--- src/rtl/fir_interp_mc.sv ---
// Multichannel polyphase FIR interpolator: one input sample yields L outputs (phases 0..L-1).
// Optional macro FIR_INTERP_MC_SAT_EN saturates results; otherwise results wrap to SAMPLE_SIZE bits.
module fir_interp_mc #(
  parameter int CH          = 2,
  parameter int L_MAX       = 8,
  parameter int N           = 16,
  parameter int SAMPLE_SIZE = 16,
  parameter int COEFF_SIZE  = 16
) (
  input  logic                                   clk,
  input  logic                                   rst,
  input  logic [$clog2(L_MAX+1)-1:0]             l_sel,
  input  logic                                   in_valid,
  output logic                                   in_ready,
  input  logic [SAMPLE_SIZE-1:0]                 din,
  output logic                                   out_valid,
  input  logic                                   out_ready,
  output logic [SAMPLE_SIZE-1:0]                 dout,
  output logic [((CH > 1) ? $clog2(CH) : 1)-1:0] out_ch,
  output logic [$clog2(L_MAX)-1:0]               out_phase,
  input  logic                                   c_we,
  input  logic [$clog2(L_MAX*N)-1:0]             c_addr,
  input  logic [COEFF_SIZE-1:0]                  c_in,
  output logic                                   c_ready
);

  localparam int LW   = $clog2(L_MAX + 1);
  localparam int CHW  = (CH > 1) ? $clog2(CH) : 1;
  localparam int PW   = $clog2(L_MAX);
  localparam int AW   = $clog2(L_MAX * N);
  localparam int NW   = (N > 1) ? $clog2(N) : 1;
  localparam int DAW  = (CH * N > 1) ? $clog2(CH * N) : 1;
  localparam int MW   = $clog2(N + 1);
  localparam int ACCW = SAMPLE_SIZE + COEFF_SIZE + $clog2(N);
  localparam int EW   = ACCW + LW + 1;
  localparam logic signed [EW-1:0] RND = EW'(1) <<< (COEFF_SIZE - 2);

  typedef enum logic [2:0] {CLR, IDLE, WR, MAC, OUT} state_t;

  state_t state_reg, state_next;

  logic [DAW-1:0]                      clr_cnt_reg;
  logic [CHW-1:0]                      ch_cnt_reg, ch_lat_reg;
  logic [SAMPLE_SIZE-1:0]              din_lat_reg;
  logic [LW-1:0]                       l_lat_reg;
  logic [PW-1:0]                       p_reg;
  logic [MW-1:0]                       mac_cnt_reg;
  logic signed [ACCW-1:0]              acc_reg;
  logic [NW-1:0]                       wp_reg [CH];
  logic [SAMPLE_SIZE-1:0]              dout_reg;
  logic [CHW-1:0]                      out_ch_reg;
  logic [PW-1:0]                       out_phase_reg;

  logic [SAMPLE_SIZE-1:0]              dl_mem [CH*N];
  logic [COEFF_SIZE-1:0]               coef_mem [L_MAX*N];
  logic [SAMPLE_SIZE-1:0]              dl_rdata;
  logic [COEFF_SIZE-1:0]               coef_rdata;

  logic                                accept, last_phase, mac_done, dl_we;
  logic [NW-1:0]                       wp_cur, wp_inc;
  logic [MW-1:0]                       k_rd;
  logic [NW:0]                         tap_sum, tap_idx;
  logic [DAW-1:0]                      dl_raddr, dl_waddr;
  logic [SAMPLE_SIZE-1:0]              dl_wdata;
  logic [AW-1:0]                       c_raddr;
  logic [LW-1:0]                       l_clamped;
  logic signed [SAMPLE_SIZE+COEFF_SIZE-1:0] prod;
  logic signed [ACCW-1:0]              acc_sum;
  logic signed [EW-1:0]                acc_ext, l_ext, scaled, rounded;
  logic [SAMPLE_SIZE-1:0]              res;

  // State register
  always_ff @(posedge clk or posedge rst) begin
    if (rst) state_reg <= CLR;
    else     state_reg <= state_next;
  end

  // Next-state logic
  always_comb begin
    state_next = state_reg;
    case (state_reg)
      CLR:     if (clr_cnt_reg == DAW'(CH * N - 1)) state_next = IDLE;
      IDLE:    if (accept) state_next = WR;
      WR:      state_next = MAC;
      MAC:     if (mac_done) state_next = OUT;
      OUT:     if (out_ready) state_next = last_phase ? IDLE : MAC;
      default: state_next = CLR;
    endcase
  end

  // Handshake outputs
  always_comb begin
    c_ready   = (state_reg == IDLE);
    in_ready  = (state_reg == IDLE) && !c_we;
    out_valid = (state_reg == OUT);
  end

  assign accept     = in_valid && in_ready;
  assign mac_done   = (mac_cnt_reg == MW'(N));
  assign last_phase = (int'(p_reg) + 1 >= int'(l_lat_reg));
  assign l_clamped  = (l_sel == '0) ? LW'(1) : ((l_sel > LW'(L_MAX)) ? LW'(L_MAX) : l_sel);

  // Tap k of phase p pairs sample x[n-k] (newest first) with coefficient p*N+k.
  always_comb begin
    wp_cur   = wp_reg[ch_lat_reg];
    wp_inc   = (wp_cur == NW'(N - 1)) ? '0 : wp_cur + NW'(1);
    k_rd     = (mac_cnt_reg < MW'(N)) ? mac_cnt_reg : '0;
    tap_sum  = {1'b0, wp_cur} + (NW+1)'(N - 1) - (NW+1)'(k_rd);
    tap_idx  = (tap_sum >= (NW+1)'(N)) ? tap_sum - (NW+1)'(N) : tap_sum;
    dl_raddr = DAW'(int'(ch_lat_reg) * N + int'(tap_idx));
    c_raddr  = AW'(int'(p_reg) * N + int'(k_rd));
    dl_we    = (state_reg == CLR) || (state_reg == WR);
    dl_waddr = (state_reg == CLR) ? clr_cnt_reg : DAW'(int'(ch_lat_reg) * N + int'(wp_cur));
    dl_wdata = (state_reg == CLR) ? '0 : din_lat_reg;
  end

  always_ff @(posedge clk) begin
    if (dl_we) dl_mem[dl_waddr] <= dl_wdata;
    dl_rdata <= dl_mem[dl_raddr];
  end

  // Coefficients are not reset so they survive rst.
  always_ff @(posedge clk) begin
    if (c_we && c_ready) coef_mem[c_addr] <= c_in;
    coef_rdata <= coef_mem[c_raddr];
  end

  always_comb begin
    prod    = $signed(dl_rdata) * $signed(coef_rdata);
    acc_sum = acc_reg + ACCW'(prod);
    acc_ext = EW'(acc_sum);
    l_ext   = EW'($signed({1'b0, l_lat_reg}));
    scaled  = acc_ext * l_ext;
    rounded = scaled + RND;
  end

`ifdef FIR_INTERP_MC_SAT_EN
  localparam logic signed [EW-1:0] SMAX = (EW'(1) <<< (SAMPLE_SIZE - 1)) - EW'(1);
  localparam logic signed [EW-1:0] SMIN = -SMAX - EW'(1);
  logic signed [EW-1:0] shifted;
  always_comb begin
    shifted = rounded >>> (COEFF_SIZE - 1);
    if (shifted > SMAX)      res = SAMPLE_SIZE'(SMAX);
    else if (shifted < SMIN) res = SAMPLE_SIZE'(SMIN);
    else                     res = SAMPLE_SIZE'(shifted);
  end
`else
  always_comb res = SAMPLE_SIZE'(rounded >>> (COEFF_SIZE - 1));
`endif

  genvar gi;
  generate
    for (gi = 0; gi < CH; gi++) begin : g_wp
      always_ff @(posedge clk or posedge rst) begin
        if (rst)                                               wp_reg[gi] <= '0;
        else if (state_reg == WR && ch_lat_reg == CHW'(gi))    wp_reg[gi] <= wp_inc;
      end
    end
  endgenerate

  always_ff @(posedge clk or posedge rst) begin
    if (rst) begin
      clr_cnt_reg   <= '0;
      ch_cnt_reg    <= '0;
      ch_lat_reg    <= '0;
      din_lat_reg   <= '0;
      l_lat_reg     <= LW'(1);
      p_reg         <= '0;
      mac_cnt_reg   <= '0;
      acc_reg       <= '0;
      dout_reg      <= '0;
      out_ch_reg    <= '0;
      out_phase_reg <= '0;
    end else begin
      case (state_reg)
        CLR: clr_cnt_reg <= clr_cnt_reg + DAW'(1);
        IDLE: begin
          if (accept) begin
            din_lat_reg <= din;
            l_lat_reg   <= l_clamped;
            ch_lat_reg  <= ch_cnt_reg;
            ch_cnt_reg  <= (ch_cnt_reg == CHW'(CH - 1)) ? '0 : ch_cnt_reg + CHW'(1);
            p_reg       <= '0;
          end
        end
        WR: mac_cnt_reg <= '0;
        MAC: begin
          // First MAC cycle only primes the RAM read pipeline.
          acc_reg     <= (mac_cnt_reg == '0) ? '0 : acc_sum;
          mac_cnt_reg <= mac_cnt_reg + MW'(1);
          if (mac_done) begin
            dout_reg      <= res;
            out_ch_reg    <= ch_lat_reg;
            out_phase_reg <= p_reg;
          end
        end
        OUT: begin
          if (out_ready) begin
            mac_cnt_reg <= '0;
            if (!last_phase) p_reg <= p_reg + PW'(1);
          end
        end
        default: ;
      endcase
    end
  end

  assign dout      = dout_reg;
  assign out_ch    = out_ch_reg;
  assign out_phase = out_phase_reg;

endmodule

--- config.mk ---
export PLATFORM = asap7
export DESIGN_NAME = fir_interp_mc
export DESIGN_NICKNAME = d
export VERILOG_FILES = /design/src/rtl/fir_interp_mc.sv
export SDC_FILE = /design/constraint.sdc
export NUM_CORES = 2
export LEC_CHECK = 0
export BUFFER_PORTS_ARGS = -buffer_cell BUFx2_ASAP7_75t_R
export CORE_MARGIN = 0.5
export CORE_UTILIZATION = 50
export CORNER = WC
export DETAILED_ROUTE_END_ITERATION = 16
export GPL_ROUTABILITY_DRIVEN = 0
export PLACE_DENSITY_LB_ADDON = 0.1
export SYNTH_ARGS = -nofsm -noshare
export SYNTH_HDL_FRONTEND = slang
export SYNTH_SLANG_ARGS = --single-unit
--- constraint.sdc ---
# times in ps, capacitances in fF
create_clock -name clk -period 2140 [get_ports clk]
set_clock_uncertainty 10 [all_clocks]
set_input_delay 321 -clock clk [delete_from_list [all_inputs] [get_ports clk]]
set_output_delay 321 -clock clk [all_outputs]
set_load 1 [all_outputs]
--- asap7_excerpts/config.mk ---
# From asap7/config.mk (excerpt)
# The design's config.mk overrides what is set with ?=.
export DONT_USE_CELLS          = *x1p*_ASAP7* *xp*_ASAP7*
export DONT_USE_CELLS          += SDF* ICG*
export PLACE_DENSITY ?= 0.60
export MIN_ROUTING_LAYER       ?= M2
export MIN_CLK_ROUTING_LAYER   ?= M4
export MAX_ROUTING_LAYER       ?= M7
--- asap7_excerpts/tech.lef ---
# From asap7/lef/asap7_tech_1x_201209.lef (excerpt)
LAYER M2
  TYPE ROUTING ;
  DIRECTION HORIZONTAL ;
  WIDTH 0.018 ;
  PITCH 0.045 0.036 ;
END M2
LAYER M3
  TYPE ROUTING ;
  DIRECTION VERTICAL ;
  PITCH 0.036 ;
  WIDTH 0.018 ;
END M3
LAYER M4
  TYPE ROUTING ;
  DIRECTION HORIZONTAL ;
  PITCH 0.048 ;
  WIDTH 0.024 ;
END M4
LAYER M5
  TYPE ROUTING ;
  DIRECTION VERTICAL ;
  PITCH 0.048 ;
  WIDTH 0.024 ;
END M5
LAYER M6
  TYPE ROUTING ;
  DIRECTION HORIZONTAL ;
  PITCH 0.064 ;
  WIDTH 0.032 ;
END M6
LAYER M7
  TYPE ROUTING ;
  DIRECTION VERTICAL ;
  PITCH 0.064 ;
  WIDTH 0.032 ;
  TYPE ROUTING ;
  DIRECTION VERTICAL ;
END M7
# From asap7/lef/asap7sc7p5t_28_R_1x_220121a.lef (excerpt)
SITE asap7sc7p5t
  CLASS CORE ;
  SIZE 0.054 BY 0.270 ;
END asap7sc7p5t
--- asap7_excerpts/setRC.tcl ---
# From asap7/setRC.tcl (excerpt)
# kohm/um and fF/um, for estimates until the routed wires are extracted.
set_layer_rc -layer M2 -resistance 4.62311E-02 -capacitance 1.84542E-01
set_layer_rc -layer M3 -resistance 3.63251E-02 -capacitance 1.53955E-01
set_layer_rc -layer M4 -resistance 2.03083E-02 -capacitance 1.89434E-01
set_layer_rc -layer M5 -resistance 1.93005E-02 -capacitance 1.71593E-01
set_layer_rc -layer M6 -resistance 1.18619E-02 -capacitance 1.76146E-01
set_layer_rc -layer M7 -resistance 1.25311E-02 -capacitance 1.47030E-01
set_wire_rc -signal -resistance 3.23151E-02 -capacitance 1.73323E-01
set_wire_rc -clock -resistance 5.13971E-02 -capacitance 1.44549E-01
--- asap7_excerpts/cells.lib ---
/* An excerpt, not the whole library; the values are those that the flow read. Cells: for some kinds
   of gate, the type with the most total area after synthesis. Some cells of the worst setup path
   after layout are included. Delay tables are given for some arcs of that path, cut to the rows and
   columns near its slews and loads. Of an arc's conditions, only those that set its delay on the
   path are kept. Further tables are examples, with their first few index points only. All files
   have the units and conditions of the first. Other cells, attributes and tables are omitted. */
/* asap7/lib/NLDM/asap7sc7p5t_AO_RVT_SS_nldm_211120.lib.gz */
library (asap7sc7p5t_AO_RVT_SS_nldm_211120) {
  delay_model : table_lookup;
  capacitive_load_unit (1,ff);
  leakage_power_unit : "1pW";
  time_unit : "1ps";
  voltage_unit : "1V";
  nom_temperature : 100;
  nom_voltage : 0.63;
  operating_conditions (PVT_0P63V_100C) {
    process : 1;
    temperature : 100;
    voltage : 0.63;
  }
  lu_table_template (delay_template_7x7_x1) {
    variable_1 : input_net_transition;
    variable_2 : total_output_net_capacitance;
  }
  cell (AO21x1_ASAP7_75t_R) {
    area : 0.08748;
    leakage_power () {
      value : 1595.57;
    }
    pin (Y) {
      direction : output;
      function : "(A1 * A2) + (B)";
      timing () {
        related_pin : "A1";
        timing_sense : positive_unate;
        timing_type : combinational;
        cell_rise (delay_template_7x7_x1) {
          index_1 ("20, 40, 80");
          index_2 ("1.44, 2.88, 5.76");
          values ( \
            "33.4025, 43.0214, 61.6233", \
            "37.8214, 47.4855, 66.1337", \
            "44.3527, 54.1674, 73.0159" \
          );
        }
      }
    }
    pin (A1) {
      direction : input;
      capacitance : 0.514506;
    }
    pin (A2) {
      direction : input;
      capacitance : 0.528252;
    }
    pin (B) {
      direction : input;
      capacitance : 0.529141;
    }
  }
}
/* asap7/lib/NLDM/asap7sc7p5t_OA_RVT_SS_nldm_211120.lib.gz */
library (asap7sc7p5t_OA_RVT_SS_nldm_211120) {
  lu_table_template (delay_template_7x7_x1) {
    variable_1 : input_net_transition;
    variable_2 : total_output_net_capacitance;
  }
  cell (OA21x2_ASAP7_75t_R) {
    area : 0.10206;
    leakage_power () {
      value : 2495.68;
    }
    pin (Y) {
      direction : output;
      function : "(A1 * B) + (A2 * B)";
      timing () {
        related_pin : "B";
        timing_sense : positive_unate;
        timing_type : combinational;
        when : "(A1 * !A2)";
        cell_fall (delay_template_7x7_x1) {
          index_1 ("20, 40");
          index_2 ("1.44, 2.88, 5.76, 11.52");
          values ( \
            "30.3804, 34.8714, 42.6134, 56.975", \
            "37.3183, 41.8519, 49.6834, 63.9772" \
          );
        }
      }
    }
    pin (A1) {
      direction : input;
      capacitance : 0.513005;
    }
    pin (A2) {
      direction : input;
      capacitance : 0.542924;
    }
    pin (B) {
      direction : input;
      capacitance : 0.531608;
    }
  }
}
/* asap7/lib/NLDM/asap7sc7p5t_SEQ_RVT_SS_nldm_220123.lib */
library (asap7sc7p5t_SEQ_RVT_SS_nldm_220123) {
  power_lut_template (passive_power_template_7x1) {
    variable_1 : input_transition_time;
  }
  cell (DFFHQNx1_ASAP7_75t_R) {
    area : 0.2916;
    leakage_power () {
      value : 3148.24;
    }
    pin (QN) {
      direction : output;
      function : "IQN";
    }
    pin (CLK) {
      direction : input;
      capacitance : 0.446638;
      internal_power () {
        when : "(!D * !QN)";
        fall_power (passive_power_template_7x1) {
          index_1 ("5, 10, 20");
          values ( \
            "0.451302, 0.449199, 0.445102" \
          );
        }
      }
    }
    pin (D) {
      direction : input;
      capacitance : 0.524726;
    }
    ff (IQN,IQNN) {
      clocked_on : "CLK";
      next_state : "!D";
    }
  }
}
/* asap7/lib/NLDM/asap7sc7p5t_SIMPLE_RVT_SS_nldm_211120.lib.gz */
library (asap7sc7p5t_SIMPLE_RVT_SS_nldm_211120) {
  lu_table_template (delay_template_7x7_x1) {
    variable_1 : input_net_transition;
    variable_2 : total_output_net_capacitance;
  }
  cell (FAx1_ASAP7_75t_R) {
    area : 0.20412;
    pin (CON) {
      direction : output;
      function : "(!A * !B) + (!A * !CI) + (!B * !CI)";
      timing () {
        related_pin : "CI";
        timing_sense : negative_unate;
        timing_type : combinational;
        when : "(A * !B)";
        cell_fall (delay_template_7x7_x1) {
          index_1 ("40, 80, 160");
          index_2 ("1.44, 2.88");
          values ( \
            "38.2585, 50.8605", \
            "50.4605, 65.0699", \
            "67.4817, 86.9333" \
          );
        }
      }
    }
    pin (SN) {
      direction : output;
      function : "(A * B * !CI) + (A * !B * CI) + (!A * B * CI) + (!A * !B * !CI)";
    }
    pin (A) {
      direction : input;
      capacitance : 1.68142;
    }
    pin (B) {
      direction : input;
      capacitance : 1.83977;
    }
    pin (CI) {
      direction : input;
      capacitance : 1.3961;
    }
  }
  cell (NAND2x1_ASAP7_75t_R) {
    area : 0.08748;
    leakage_power () {
      value : 1019.9;
    }
    pin (Y) {
      direction : output;
      function : "(!A) + (!B)";
      timing () {
        related_pin : "B";
        timing_sense : negative_unate;
        timing_type : combinational;
        cell_fall (delay_template_7x7_x1) {
          index_1 ("20, 40");
          index_2 ("0.72, 1.44");
          values ( \
            "13.6523, 17.3212", \
            "17.6222, 22.6604" \
          );
        }
      }
    }
    pin (A) {
      direction : input;
      capacitance : 0.924899;
    }
    pin (B) {
      direction : input;
      capacitance : 0.924444;
    }
  }
  cell (OR3x1_ASAP7_75t_R) {
    area : 0.08748;
    pin (Y) {
      direction : output;
      function : "(A) + (B) + (C)";
      timing () {
        related_pin : "C";
        timing_sense : positive_unate;
        timing_type : combinational;
        cell_fall (delay_template_7x7_x1) {
          index_1 ("10, 20, 40");
          index_2 ("0.72, 1.44");
          values ( \
            "44.2832, 49.8127", \
            "46.2898, 51.8108", \
            "49.9615, 55.4759" \
          );
        }
      }
    }
    pin (A) {
      direction : input;
      capacitance : 0.549179;
    }
    pin (B) {
      direction : input;
      capacitance : 0.510903;
    }
    pin (C) {
      direction : input;
      capacitance : 0.511424;
    }
  }
  cell (XNOR2x2_ASAP7_75t_R) {
    area : 0.16038;
    pin (Y) {
      direction : output;
      function : "(A * B) + (!A * !B)";
      timing () {
        related_pin : "A";
        timing_sense : negative_unate;
        timing_type : combinational;
        when : "!B";
        cell_fall (delay_template_7x7_x1) {
          index_1 ("80, 160, 320");
          index_2 ("1.44, 2.88, 5.76");
          values ( \
            "70.9354, 76.5282, 85.5282", \
            "83.8612, 89.4026, 98.4174", \
            "102.893, 108.437, 117.478" \
          );
        }
      }
    }
    pin (A) {
      direction : input;
      capacitance : 0.902191;
    }
    pin (B) {
      direction : input;
      capacitance : 0.858791;
    }
  }
}
Word level (Yosys, flattened, before mapping)
Memories as Yosys holds them, arrays and structs flattened. A register that Yosys moved wholly into a read port is not among the register bits.
Index checks and enable logic that the tools add are counted.
{ "totals": {"reg_bits": 102, "latch_bits": 0, "ramBits": 2560, "romBits": 0, "wordCells": 96, "mem_count": 2} }
{ "memory_table": {"columns": ["name", "depth", "word_bits", "rd", "rd_ports_with_merged_regs", "write_ports", "line_no", "source"], "rows": [
  ["coef_mem", 128, 16, 1, 1, 1, "55", "logic [COEFF_SIZE-1:0] coef_mem [L_MAX*N];"],
  ["dl_mem", 32, 16, 1, 1, 1, "54", "logic [SAMPLE_SIZE-1:0] dl_mem [CH*N];"]
]} }
{ "classes": {"add_sub_neg": 14, "multipliers": 2, "div": 0, "magnitude_cmp": 5, "n_eq_ne": 12, "shifts": 0, "mux": 28, "n_bitwise": 2, "reduce_logical": 17} }
{ "ops": {"columns": ["operator", "count"], "rows": [
  ["36-bit by 32-bit adder with 36-bit output", 1],
  ["36-bit by 5-bit multiplier with 31-bit output", 1],
  ["36-bit 2-to-1 mux", 1],
  ["16-bit by 16-bit multiplier with 32-bit output", 1],
  ["31-bit by 16-bit adder with 31-bit output, second input constant", 1],
  ["4-bit 2-to-1 mux", 6],
  ["3-bit 2-to-1 mux", 7],
  ["5-bit 2-to-1 mux", 4],
  ["16-bit 2-to-1 mux", 1],
  ["3-bit one-hot mux with 5 select lines", 1],
  ["5-bit one-hot mux with 3 select lines", 1],
  ["5-bit by 1-bit adder with 5-bit output, second input constant", 2],
  ["5-bit equality test, second input constant", 2],
  ["4-bit AND reduction", 2],
  ["7-bit by 5-bit adder with 7-bit output", 1],
  ["3-bit by 2-bit equality test with 1-bit output, second input constant", 2],
  ["2-bit inequality test, second input constant", 3],
  ["3-bit one-hot mux with 2 select lines", 1],
  ["2-bit AND reduction", 3],
  ["4-bit by 4-bit adder with 5-bit output, second input constant", 1],
  ["5-bit by 4-bit adder with 5-bit output", 1],
  ["5-bit adder", 1],
  ["5-bit >= comparator, second input constant", 1],
  ["1-bit logical AND", 5],
  ["25 further kinds", 30]
]} }

Logic depth before layout (Yosys ltp)
{ "logic_depth": {"depth_word": 9, "ltp_mapped": 42} }

Least setup slack after synthesis
OpenSTA, ideal clock, no wires.
{ "synth_path": {"path_type": "register to register", "start": "register dl_rdata[1] (read register of dl_mem)", "end": "register dout_reg[13], in the netlist dout[13]", "setup_time_ps": 34.1, "t_arrival_ps": 2094.3, "slack_ps": 1.6, "stages_incl_launch_ff": 41, "n_path_buf": 4, "path_cell_list": "DFFHQNx1 > BUFx12f > BUFx2 > BUFx2 > NOR2x1 > FAx1 > INVx1 > FAx1 > OR3x2 > INVx1 > FAx1 > XOR2x2 > FAx1 > BUFx2 > NOR2x1 > AND3x1 > INVx1 > AO22x1 > [... 5 more ...] > OA21x2 > OA221x2 > OA222x2 > AOI211x1 > XNOR2x2 > OR2x2 > XNOR2x2 > FAx1 > INVx1 > FAx1 > MAJx2 > AND2x2 > AO21x1 > AOI21x1 > MAJx2 > MAJx2 > XNOR2x1 > OA21x2"} }
{ "synth_between": {"elab_chain_cells": 4} }
{ "synth_lines": {"columns": ["item", "line_no", "source"], "rows": [
  ["start: declaration", "56", "logic [SAMPLE_SIZE-1:0] dl_rdata;"],
  ["16-bit by 16-bit multiplier with 32-bit output", "129", "prod = $signed(dl_rdata) * $signed(coef_rdata);"],
  ["36-bit by 32-bit adder with 36-bit output", "130", "acc_sum = acc_reg + ACCW'(prod);"],
  ["36-bit by 5-bit multiplier with 31-bit output", "133", "scaled = acc_ext * l_ext;"],
  ["31-bit by 16-bit adder with 31-bit output", "134", "rounded = scaled + RND;"],
  ["end signal: assignment", "192", "dout_reg <= res;"],
  ["end: declaration", "50", "logic [SAMPLE_SIZE-1:0] dout_reg;"]
]} }
No other way between the ends.
A chain may end at the register's enable or synchronous reset.

Worst setup path after layout
{ "layout_path": {"start": "register coef_rdata[1] (read register of coef_mem)", "end": "register dout_reg[15], in the netlist dout[15]"} }
{ "layout_between": {"elab_chain_cells": 4} }
{ "layout_lines": {"columns": ["item", "line_no", "source"], "rows": [
  ["start: declaration", "57", "logic [COEFF_SIZE-1:0] coef_rdata;"],
  ["16-bit by 16-bit multiplier with 32-bit output", "129", null],
  ["36-bit by 32-bit adder with 36-bit output", "130", null],
  ["36-bit by 5-bit multiplier with 31-bit output", "133", null],
  ["31-bit by 16-bit adder with 31-bit output", "134", null]
]} }
No other way between the ends.

Cells and area after synthesis, for the excerpt's cell types
{ "synth_cells_by_type": {"columns": ["cell_type", "count", "total_area_um2"], "rows": [
  ["DFFHQNx1", 2592, 755.827],
  ["AO21x1", 2270, 198.580],
  ["OA21x2", 1939, 197.894],
  ["NAND2x1", 1879, 164.375],
  ["FAx1", 316, 64.502],
  ["XNOR2x2", 180, 28.868],
  ["OR3x1", 171, 14.959],
  ["other types (42)", 6779, 618.629],
  ["total", 16126, 2043.635]
]} }

Worst setup path after layout, arc by arc
With extracted wires. A load is pins plus wire; the timer also models wire resistance, so a delay can differ from the table's value at that load.
{ "layout_launch": {"path_type": "register to register", "launch_clock_arrival_ps": 169.1} }
{ "layout_arcs": {"columns": ["cell_type", "arc", "edge_in_out", "wire_delay_in_ps", "input_slew_ps", "output_load_fF", "arc_delay_ps", "t_out_ps"], "rows": [
  ["DFFHQNx2", "CLK -> QN", "rise -> fall", 0.0, 19.3, 9.75, 131.1, 300.3],
  ["BUFx3", "A -> Y", "fall -> fall", 1.5, 88.6, 5.83, 58.6, 360.4],
  ["OR2x2", "B -> Y", "fall -> fall", 0.3, 29.9, 1.69, 42.8, 403.5],
  ["FAx1", "A -> CON", "fall -> rise", 0.0, 21.9, 1.71, 47.1, 450.6],
  ["FAx1", "CI -> SN", "rise -> rise", 0.1, 78.8, 2.01, 109.2, 559.9],
  ["XNOR2x2", "A -> Y", "rise -> fall", 0.1, 112.5, 2.05, 78.5, 638.5],
  ["XOR2x2", "A -> Y", "fall -> fall", 0.2, 24.1, 1.80, 46.6, 685.4],
  ["FAx1", "A -> CON", "fall -> rise", 0.1, 20.6, 3.81, 73.5, 759.0],
  ["FAx1", "CON -> SN", "rise -> fall", 0.0, 137.7, 1.80, 54.6, 813.6],
  ["INVx1", "A -> Y", "fall -> rise", 0.1, 91.2, 1.46, 37.8, 851.6],
  ["FAx1", "CI -> CON", "rise -> fall", 0.1, 45.7, 2.82, 52.3, 904.0],
  ["MAJx2", "B -> Y", "fall -> fall", 0.1, 72.5, 6.24, 77.7, 981.8],
  ["[... 14 more ...]", null, null, null, null, null, null, null],
  ["FAx1", "CON -> SN", "rise -> fall", 0.0, 114.4, 2.06, 53.1, 1725.0],
  ["XOR2x2", "B -> Y", "fall -> rise", 0.1, 102.5, 1.93, 75.8, 1800.8],
  ["NAND2x1", "B -> Y", "rise -> fall", 0.1, 25.4, 1.26, 17.7, 1818.7],
  ["OR3x1", "C -> Y", "fall -> fall", 0.1, 19.7, 0.53, 44.8, 1863.5],
  ["OA211x2", "C -> Y", "fall -> fall", 0.0, 16.5, 0.60, 55.4, 1919.0],
  ["OA21x2", "B -> Y", "fall -> fall", 0.0, 20.2, 3.17, 35.6, 1954.6],
  ["AO21x2", "A2 -> Y", "fall -> fall", 0.4, 26.9, 2.22, 44.7, 1999.7],
  ["AOI21x1", "A1 -> Y", "fall -> rise", 0.3, 22.1, 2.77, 31.9, 2031.9],
  ["AO21x1", "A1 -> Y", "rise -> rise", 0.4, 50.5, 2.08, 43.7, 2076.0],
  ["MAJx2", "C -> Y", "rise -> rise", 0.2, 37.1, 1.44, 41.9, 2118.2],
  ["XNOR2x1", "B -> Y", "rise -> rise", 0.1, 22.6, 0.59, 31.8, 2150.0],
  ["OA21x2", "A2 -> Y", "rise -> rise", 0.0, 23.2, 0.56, 31.9, 2182.0]
]} }
{ "layout_path_end": {"t_arrival_ps": 2182.0, "required_ps": 2269.5, "slack_ps": 87.5} }

==> flow_metrics.py <==
metrics = {
    "worst_setup_path": {
        "slowest_stage": "DFFHQNx2",
        "cp.required_ps": 2270,
        "reg2reg_to": "dout[15]",
        "cp_num_buf_inv": 3,
        "reg2regPathDepth": 35,
        "reg2reg_slack_ps": 88,
        "path_common_cell": "FAx1",
        "worst_setup_path_start_kind": "register",
        "critical-path-top-delay-family": "adder cells",
        "cp.arrival_ps": 2182,
        "endpoint_kind": "register",
        "cpPeakStageDelay_ps": 131,
        "r2r_start": "coef_rdata[1]",
        "critPathMaxFanout": 11,
        "critPathKind": "reg2reg",
    },
    "sta": {
        "setup_viol": 0,
        "rsz0062_at_grt": "no",
        "min_period_ps": 2052,
        "worst_slew_pin_slew_ps": 280,
        "slew_violations": 0,
        "worst_slack_ps": 87.5,
        "fmax_ghz": 0.487,
        "final-hold-violation-count": 0,
        "tns_ps": 0,
        "slew_headroom": 0.126,
        "hold_slack_ps": 78.8,
        "finalCritPeriodShare": 0.959,
    },
    "cells_and_area": {
        "syn2layout_area_growth_pct": 2.26,
        "diodes": 0,
        "largest_reg_flops": 2048,
        "multi_input_area_um2": 1100,
        "finalNonFillerCells": 16200,
        "n_fill_cell": 21200,
        "ff_latch_area_um2": 793,
        "fin_nets": 15700,
        "drive_gt1_frac": 0.273,
    },
    "cts": {
        "clk_pin_slew_ps": 20,
        "clkSinkCount": 2689,
        "clock_path_buffers": 4,
        "root_buffer": "BUFx16f",
        "cts_buffers": 162,
        "clk_latency_ps": 180,
        "cts_tree": "done",
        "htree_levels": 4,
    },
    "drt": {
        "drt-total-wl_um": 50700,
        "vias_per_cell": 8.55,
        "ant_nets": 0,
        "wire_per_inst_um": 3.13,
        "first_pass_iters": 4,
        "vias": 138000,
        "drt_iter0_markers": 2955,
        "drc": 0,
    },
    "hold_path": {
        "min_from": "acc_reg[6]",
        "holdPathEnd": "acc_reg[6]",
        "hold_depth": 1,
        "hp-class": "reg2reg",
    },
    "floorplan": {
        "fp-row-count": 236,
        "die-area_um2": 4220,
        "io_pins": 71,
        "initial_core_util": 0.502,
        "die_w_um": 64.9,
        "die_h_um": 64.9,
        "core_area_um2": 4070,
    },
    "grt": {
        "grt_max_degree": 91,
        "grt_pass1_wl_um": 73600,
        "grt_usage": 0.140,
        "first_global_vias": 118000,
        "overflow": 0,
    },
    "synthesis": {
        "yosysWarnings": 1,
        "synth_top_cell_by_area": "DFFHQNx1",
        "ys_types": 49,
        "synth_most_common_cell": "DFFHQNx1",
        "synth_cells": 16100,
        "synth-seq-cells": 2689,
        "synthArstFlopShare": 0.0361,
        "synth.cell_area_um2": 2040,
        "yosysSeqAreaShare": 0.388,
        "synthTopCellsByArea": "DFFHQNx1, AO21x1, OA21x2, NAND2x1, NOR2x1",
        "ys.flop_type": "DFFHQNx1",
        "synth_common_cells": "DFFHQNx1, AO21x1, OA21x2",
        "syn_avg_cell_area_um2": 0.127,
        "synth_top_area_share": 0.370,
    },
    "status": {
        "status": "completed",
    },
    "job": {
        "max_cap_viol_count": 0,
    },
    "place": {
        "dpl.cell_count": 15900,
        "port_buffers": 70,
        "place_hpwl_um": 31400,
        "pre_cts_ws_ps": 6.35,
    },
}
==> cells in the final DEF (no fill, tap or decap), drive strengths merged, types with 69 or more instances in the layout <==
master	n
NOR2	1705
XNOR2	184
BUF	751
AND2	759
OR2	171
OA21	1939
TIEHI	97
OA211	202
OR3	172
DFFASRHQN	97
OAI22	80
XOR2	80
NAND2	1879
DFFHQN	2592
AO32	315
INV	816
AOI211	69
FA	316
AND3	372
AO21	2272
OAI21	393
==> routing by layer <==
layer | up-vias | share of wire | routed length [um] | global-route usage
M5 | 2 | 0.017 | 839 | 0.0159
M3 | 7013 | 0.46 | 23500 | 0.273
M1 | 51100 | - | - | -
M6 | 2 | 0 | 0 | 0
M4 | 475 | 0.092 | 4640 | 0.0284
M7 | - | 0.000099 | 5 | 0
M2 | 79900 | 0.43 | 21700 | 0.367
==> how the worst max path moves through the flow <==
stage,startpoint,to,slack (ps),cells after the start
after floorplan,dl_rdata[1],dout[13],2,40
after global placement,coef_rdata[1],dout[15],22,35
after detailed placement,coef_rdata[1],dout[15],6,34
after CTS,coef_rdata[1],dout[15],5,34
after global routing,coef_rdata[1],dout[15],1,35
final,coef_rdata[1],dout[15],88,35
==> logic make-up after synthesis <==
| kind of cell | count (synthesis) | synth area share |
|---|---|---|
| AOI/OAI and AO/OA | 5380 | 0.265 |
| xor gates and xnor gates | 264 | 0.0207 |
| adders and majority gates | 377 | 0.0355 |
| buffers and inverters | 2313 | 0.0716 |
| DFF | 2689 | 0.388 |
| other | 1 | 0.0000214 |
| and+or+nand+nor | 5102 | 0.219 |
==> layout make-up <==
type,instances,share of cell area
Clock buffer,258,0.0405
Multi-Input combinational cell,11100,0.529
Tie cell,97,0.00203
Inverter,787,0.0166
Clock inverter,37,0.00265
Sequential cell,2689,0.379
Tap cell,710,0.00991
Timing Repair Buffer,493,0.0204
==> stage by stage <==
stage	utilization	cell area [um2]
2_1_floorplan	-	2050
5_1_grt	0.513	2090
3_3_place_gp	0.491	2000
3_5_place_dp	0.491	2000
4_1_cts	0.513	2090
6_report	0.513	2090
==> what timing repair did <==
| action | 4_1_cts | 5_1_grt |
|---|---|---|
| resized for setup | 0 | 3 |
| setup endpoints to repair | 0 | 7 |
| setup buffers | 0 | 11 |
| hold buffers | 0 | 0 |
==> worst reg2reg max path, delay by kind of cell, from the launching register on <==
kind | cells | stage delay [ps]
fa+ha+maj | 8 | 633
compound gates | 11 | 469
xor+xnor | 6 | 358
simple gates | 7 | 295
flops | 1 | 131
buf+inv | 3 | 127
Power is not shown: default switching activity piles up to over one toggle a cycle in this logic, so the estimate is an artifact.
